**src/rtl/vram_arbiter.sv**
```systemverilog
// Single-port framebuffer RAM arbiter: video fetch has absolute priority, the CPU
// takes every free slot. Tags travel alongside each access to route the returned data.
module vram_arbiter #(
    parameter int ADDR_W   = 13,
    parameter int DATA_W   = 9,
    parameter int MAX_WAIT = 64
) (
    input  logic              CLK1_50,
    input  logic              RST,
    input  logic              VID_REQ,
    input  logic [ADDR_W-1:0] VID_ADDR,
    output logic [DATA_W-1:0] VID_DATA,
    output logic              VID_VALID,
    input  logic              CPU_REQ,
    input  logic              CPU_WE,
    input  logic [ADDR_W-1:0] CPU_ADDR,
    input  logic [DATA_W-1:0] CPU_WDATA,
    output logic [DATA_W-1:0] CPU_RDATA,
    output logic              CPU_ACK,
    output logic              CPU_STARVE,
    output logic [ADDR_W-1:0] MEM_ADDR,
    output logic              MEM_WE,
    output logic [DATA_W-1:0] MEM_WDATA,
    input  logic [DATA_W-1:0] MEM_RDATA
);

    localparam int CNT_W = $clog2(MAX_WAIT + 1);
    localparam logic [CNT_W-1:0] WAIT_MAX = CNT_W'(MAX_WAIT);

    typedef enum logic [1:0] {T_NONE, T_VID, T_CPU_RD, T_CPU_WR} tag_t;
    typedef enum logic {C_IDLE, C_BUSY} cpu_st_t;

    cpu_st_t          state, state_nxt;
    tag_t             tag_iss, tag_ret;
    logic             cpu_grant;
    logic [CNT_W-1:0] wait_cnt, wait_nxt;

    always_ff @(posedge CLK1_50) begin
        if (RST) state <= C_IDLE;
        else     state <= state_nxt;
    end

    always_comb begin
        state_nxt = state;
        case (state)
            C_IDLE: if (cpu_grant) state_nxt = C_BUSY;
            C_BUSY: if (CPU_ACK)   state_nxt = C_IDLE;
            default:               state_nxt = C_IDLE;
        endcase
    end

    // Staying busy through the ACK cycle keeps a still-held request from being re-issued.
    always_comb begin
        cpu_grant = (state == C_IDLE) && CPU_REQ && !VID_REQ;
    end

    always_comb begin
        wait_nxt = wait_cnt;
        if (!CPU_REQ || cpu_grant)
            wait_nxt = '0;
        else if (state == C_IDLE && wait_cnt != WAIT_MAX)
            wait_nxt = wait_cnt + 1'b1;
    end

    always_ff @(posedge CLK1_50) begin
        if (RST) begin
            wait_cnt   <= '0;
            CPU_STARVE <= 1'b0;
        end else begin
            wait_cnt <= wait_nxt;
            if (wait_nxt == WAIT_MAX) CPU_STARVE <= 1'b1;
        end
    end

    always_ff @(posedge CLK1_50) begin
        if (RST) begin
            MEM_ADDR  <= '0;
            MEM_WE    <= 1'b0;
            MEM_WDATA <= '0;
            tag_iss   <= T_NONE;
        end else begin
            MEM_WE  <= 1'b0;
            tag_iss <= T_NONE;
            if (VID_REQ) begin
                MEM_ADDR <= VID_ADDR;
                tag_iss  <= T_VID;
            end else if (cpu_grant) begin
                MEM_ADDR  <= CPU_ADDR;
                MEM_WE    <= CPU_WE;
                MEM_WDATA <= CPU_WDATA;
                tag_iss   <= CPU_WE ? T_CPU_WR : T_CPU_RD;
            end
        end
    end

    // Reads return two edges after issue; writes complete one edge after issue.
    always_ff @(posedge CLK1_50) begin
        if (RST) begin
            tag_ret   <= T_NONE;
            VID_VALID <= 1'b0;
            VID_DATA  <= '0;
            CPU_ACK   <= 1'b0;
            CPU_RDATA <= '0;
        end else begin
            tag_ret   <= tag_iss;
            VID_VALID <= (tag_ret == T_VID);
            CPU_ACK   <= (tag_ret == T_CPU_RD) || (tag_iss == T_CPU_WR);
            if (tag_ret == T_VID)    VID_DATA  <= MEM_RDATA;
            if (tag_ret == T_CPU_RD) CPU_RDATA <= MEM_RDATA;
        end
    end

endmodule
```
**config.mk**
```make
export PLATFORM = ihp-sg13g2
export DESIGN_NAME = vram_arbiter
export DESIGN_NICKNAME = d
export VERILOG_FILES = /design/src/rtl/vram_arbiter.sv
export SDC_FILE = /design/constraint.sdc
export NUM_CORES = 1
export LEC_CHECK = 0
export ABC_AREA = 1
export CORE_MARGIN = 24
export CORE_UTILIZATION = 26
export DETAILED_ROUTE_END_ITERATION = 10
export DONT_BUFFER_PORTS = 1
export GPL_ROUTABILITY_DRIVEN = 0
export PLACE_DENSITY = 0.47
export SLEW_MARGIN = 20
export SYNTH_ARGS = -nofsm -noshare
export SYNTH_HDL_FRONTEND = slang
export SYNTH_SLANG_ARGS = --single-unit
```
**constraint.sdc**
```tcl
create_clock -name CLK1_50 -period 1.2 [get_ports CLK1_50]
set_input_delay 0.06 -clock CLK1_50 [delete_from_list [all_inputs] [get_ports CLK1_50]]
set_output_delay 0.06 -clock CLK1_50 [all_outputs]
set_load 0.03 [all_outputs]
```
==> results by stage <==
Outcome:
- The flow ran to the end, but the final reports show violations.
- The checks that failed: hold timing.

Yosys:
- The number of different library cells used by synthesis comes to 21.
- The mean cell area of the mapped netlist is around 17 sq um.
- Summing the areas of all compound-gate instances in the mapped netlist gives 19.5% of the synthesized area.
- Synthesis inferred between 50 and 60 register bits.
- The synthesized netlist devotes 0.644% of its cell area to XOR and XNOR gates.
- After Yosys synthesis, and, or, nand and nor cells account for about an eighth of the synthesized area.
- The cell count after synthesis is 267.
- For this run, the number of Yosys warnings is 1.
- By area, the combinational part of the netlist is dominated by compound AO/OA/AOI/OAI gates.
- The sequential cell area fraction in the yosys report is between 60% and 70%.
- The cell area that synthesis handed to floorplanning was between 0.004 and 0.005 sq mm.
- The portion of synthesized area spent on multiplexers is 0%.

Min path:
- The class of the worst hold path is in2reg.

Global routing:
- For this run the aggregate overflow at the end of global routing stands at 0.
- The maximum number of pins on one net before global-route repair is 30.
- The first global-routing pass estimated 15500 um of wire.
- The number of global-route vias before repair came to 2204.
- The number of antenna violations at the first check in global routing is 0.
- The global-route usage over all layers is between 4 and 5%.

CTS:
- The clock latency of the later-clocked register in the worst-skew pair is between 200 and 250 ps.
- The TritonCTS buffer count is 9.
- In this run the clock root is driven by a sg13g2_buf_4.
- Clock tree synthesis found a total of 56 sinks.
- The clock transition at the registers of the reported paths is roughly 50 ps.
- The clock passes through at most 2 buffers.
- TritonCTS built the clock tree.
- The H-tree was split into 3 levels.

Power:
- The leakage power total is 716 nW.
- The power density relative to cell area is about 630 mW/mm^2.
- The design draws 3.73 mW.
- The peak supply drop is 0.00348 V.

Finish:
- The utilization after layout is between 30% and 40%.
- The cell area after layout is 0.00587 sq mm.
- The library cells used most frequently in the layout, excluding fill and tap cells, are 56 x sg13g2_tiehi, 55 x sg13g2_a21oi_1, 53 x sg13g2_dfrbpq_1.
- The final layout contains 435 nets.
- The ratio of cells with drive above 1 in the final layout is 6.77%.
- The most common cell after layout, fill and taps aside is sg13g2_tiehi.
- Compared with the post-synthesis result, the final layout area differs by 30.2%.
- For this run, the number of standard cells in the final layout without fillers is roughly 380.
- The antenna cell count is 0.

Die:
- The die covers 0.0323 sq mm.
- The total number of tap cells is 0.
- For this design the top-level I/O count stands at 93.
- The height of the chip is 180 um.
- The initial cell density of the core is between 20% and 30%.
- The number of core rows is 34.
- The die outline width is 180 um.
- The core region is 0.0169 sq mm.

Critical path:
- The data required time of the critical path is ~1300 ps.
- For the worst setup path, the data arrival time is 1250 ps.
- In this run the worst setup path terminates at CPU_STARVE.
- Setup slack on the worst reg-to-reg path comes out at 70 ps.
- The launch instance of the worst register-to-register path is state.
- Of all nets on the critical path, the largest fanout is 4.
- The longest individual stage delay on the worst path is 210 ps.
- The endpoint class of the critical path is a flop.
- The cell with the largest stage delay on the worst path is sg13g2_dfrbpq_2.
- Counting cells, the worst reg-to-reg path comes to 10.
- The category of the critical setup timing path is reg2reg.
- The critical path launch point is state.
- Traced cell by cell, the critical path runs through inv_4 > nand3_1 > nor2_2 > nand2_2 > nor2_2 > nand2_2 > xor2_1 > nor3_2 > nand3_1 > nand2_1.
- The type of element launching the critical path is a flop.
- The worst register-to-register path ends at CPU_STARVE.

Detailed routing:
- The number of vias per cell after detailed routing is 5.21.
- The post-route DRC violation count is 0.
- The wire length reported by the detailed router is 10100 um.
- The Metal4 wirelength from detailed routing is approximately 48 um.
- After detailed routing, the average wire length per cell comes to 26.4 um.
- The via count is 2002.
- The detailed router put a total of 5370 um of wire on Metal2.
- The routed length on Metal3 is 4710 um.
- In this run, the number of DRC markers left after iteration 0 of detailed routing was 61.
- For this run, the detailed router's first-pass iteration total came to 4.
- The count of nets left with antenna violations after detail routing is 0.

STA:
- The final hold slack is -9.99 ps.
- After layout, the worst setup slack is 69.5 ps.
- The final max-slew violation count was 0.
- The final critical path takes up 94.2% of the cycle.
- The setup violation total in the final timing report is 0.
- Setup repair after global routing could not meet its margin everywhere.
- Derived from the worst setup path, the maximum achievable clock frequency is a little under 900 MHz.
- The relative slew slack is between 90% and 100%.
- At the pin with the least slew margin, the transition time is just over 200 ps.
- The max-fanout violation count is 0.
- The final-report hold violation count was 1.
- For the final database, setup skew stands at ~3.6 ps.
- The total negative slack is 0 ps.
- The worst path needs between 1000 and 1500 ps of the cycle, external delays included.

Place:
- Once placement finished, the instance area stood at 0.00496 sq mm.
- In this run, placement finished with an instance count of 327.
- Timing analysis after detailed placement gives a worst setup slack of between 60 and 70 ps.
- The detailed placement HPWL is 7640 um.
- The number of buffer cells added on primary ports is 0.

Job:
- The tool flagged a number of max-cap violations equal to 0.
synth_stat cells:
| master | n | share of area [%] |
|---|---|---|
| sg13g2_nor2b_1 | 15 | 3.0 |
| sg13g2_buf_2 | 2 | 0.40 |
| sg13g2_inv_1 | 32 | 3.9 |
| sg13g2_nor3_1 | 5 | 1.0 |
| sg13g2_buf_1 | 11 | 1.8 |
| sg13g2_buf_4 | 1 | 0.32 |
| sg13g2_dfrbpq_1 | 56 | 61 |
| sg13g2_nor3_2 | 1 | 0.36 |
| sg13g2_nand2b_1 | 1 | 0.20 |
| sg13g2_o21ai_1 | 42 | 8.4 |
| sg13g2_tiehi | 1 | 0.16 |
| sg13g2_nor2_1 | 13 | 2.1 |
| sg13g2_a21oi_1 | 55 | 11 |
| sg13g2_nand3_1 | 7 | 1.4 |
| sg13g2_and2_1 | 3 | 0.60 |
| sg13g2_nand2_2 | 2 | 0.48 |
| sg13g2_inv_4 | 1 | 0.24 |
| sg13g2_nand3b_1 | 1 | 0.28 |
| sg13g2_xor2_1 | 2 | 0.64 |
| sg13g2_nor2_2 | 3 | 0.72 |
| sg13g2_nand2_1 | 13 | 2.1 |
repair_timing:
action,4_1_cts,5_1_grt
hold buffers,47,0
setup buffers,0,1
resized for setup,0,6
endpoints found under the setup margin,0,9
hold endpoints to repair,54,0
metal layers:
layer   GRT usage [%]  vias to the layer above  share of wire [%]
Metal1              -                     1107                  -
Metal4              0                        0               0.47
Metal2           10.6                      888                 53
Metal5              0                        -                  0
Metal3           7.46                        7                 47
worst max-delay path: cells and delay by family (launching register included):
kind / cells / cell delay (ps)
DFF: 1 / 210
xor gates and xnor gates: 1 / 110
buffers and inverters: 1 / 40
and+or+nand+nor: 8 / 670
final cells by class:
cell class                 instances  area, sq um
clock buffer                       9          131
fill                            1094        11000
inverter                          33          185
multi-input combinational        163         1470
sequential                        56         2750
tie                               56          406
timing repair buffer              67          927
power by group:
group / switching [mW] / internal, mW / total, mW
Clock: 0.405 / 0.277 / 0.683
Sequential: 0.126 / 2.63 / 2.76
Combinational: 0.131 / 0.156 / 0.288
Total: 0.662 / 3.06 / 3.73
flip-flops by register name (all words and copies together), names as in the netlist:
signal and cells:
MEM_WDATA 9, MEM_WE 1, CPU_STARVE 1, VID_VALID 1, tag_iss 2, wait_cnt 7, CPU_RDATA 9, tag_ret 2
CPU_ACK 1, MEM_ADDR 13, VID_DATA 9, state 1
worst min-delay path by stage:
stage | from | endpoint | cells past startpoint
3_3_place_gp | RST | state | 1
3_5_place_dp | RST | wait_cnt[2] | 1
6_report | VID_REQ | MEM_ADDR[3] | 2
5_1_grt | VID_REQ | MEM_ADDR[3] | 3
2_1_floorplan | RST | wait_cnt[6] | 1
4_1_cts | VID_REQ | MEM_ADDR[3] | 3
kinds of logic (layout without fill, tap and decap cells):
kind of cell	after synthesis	count (layout)
AND/OR/NAND/NOR	64	64
other	1	56
XOR/XNOR	2	2
AO/OA/AOI/OAI	97	97
flip-flops	56	56
buffers and inverters	47	109
Note: power is estimated with default switching activity, not from simulation.
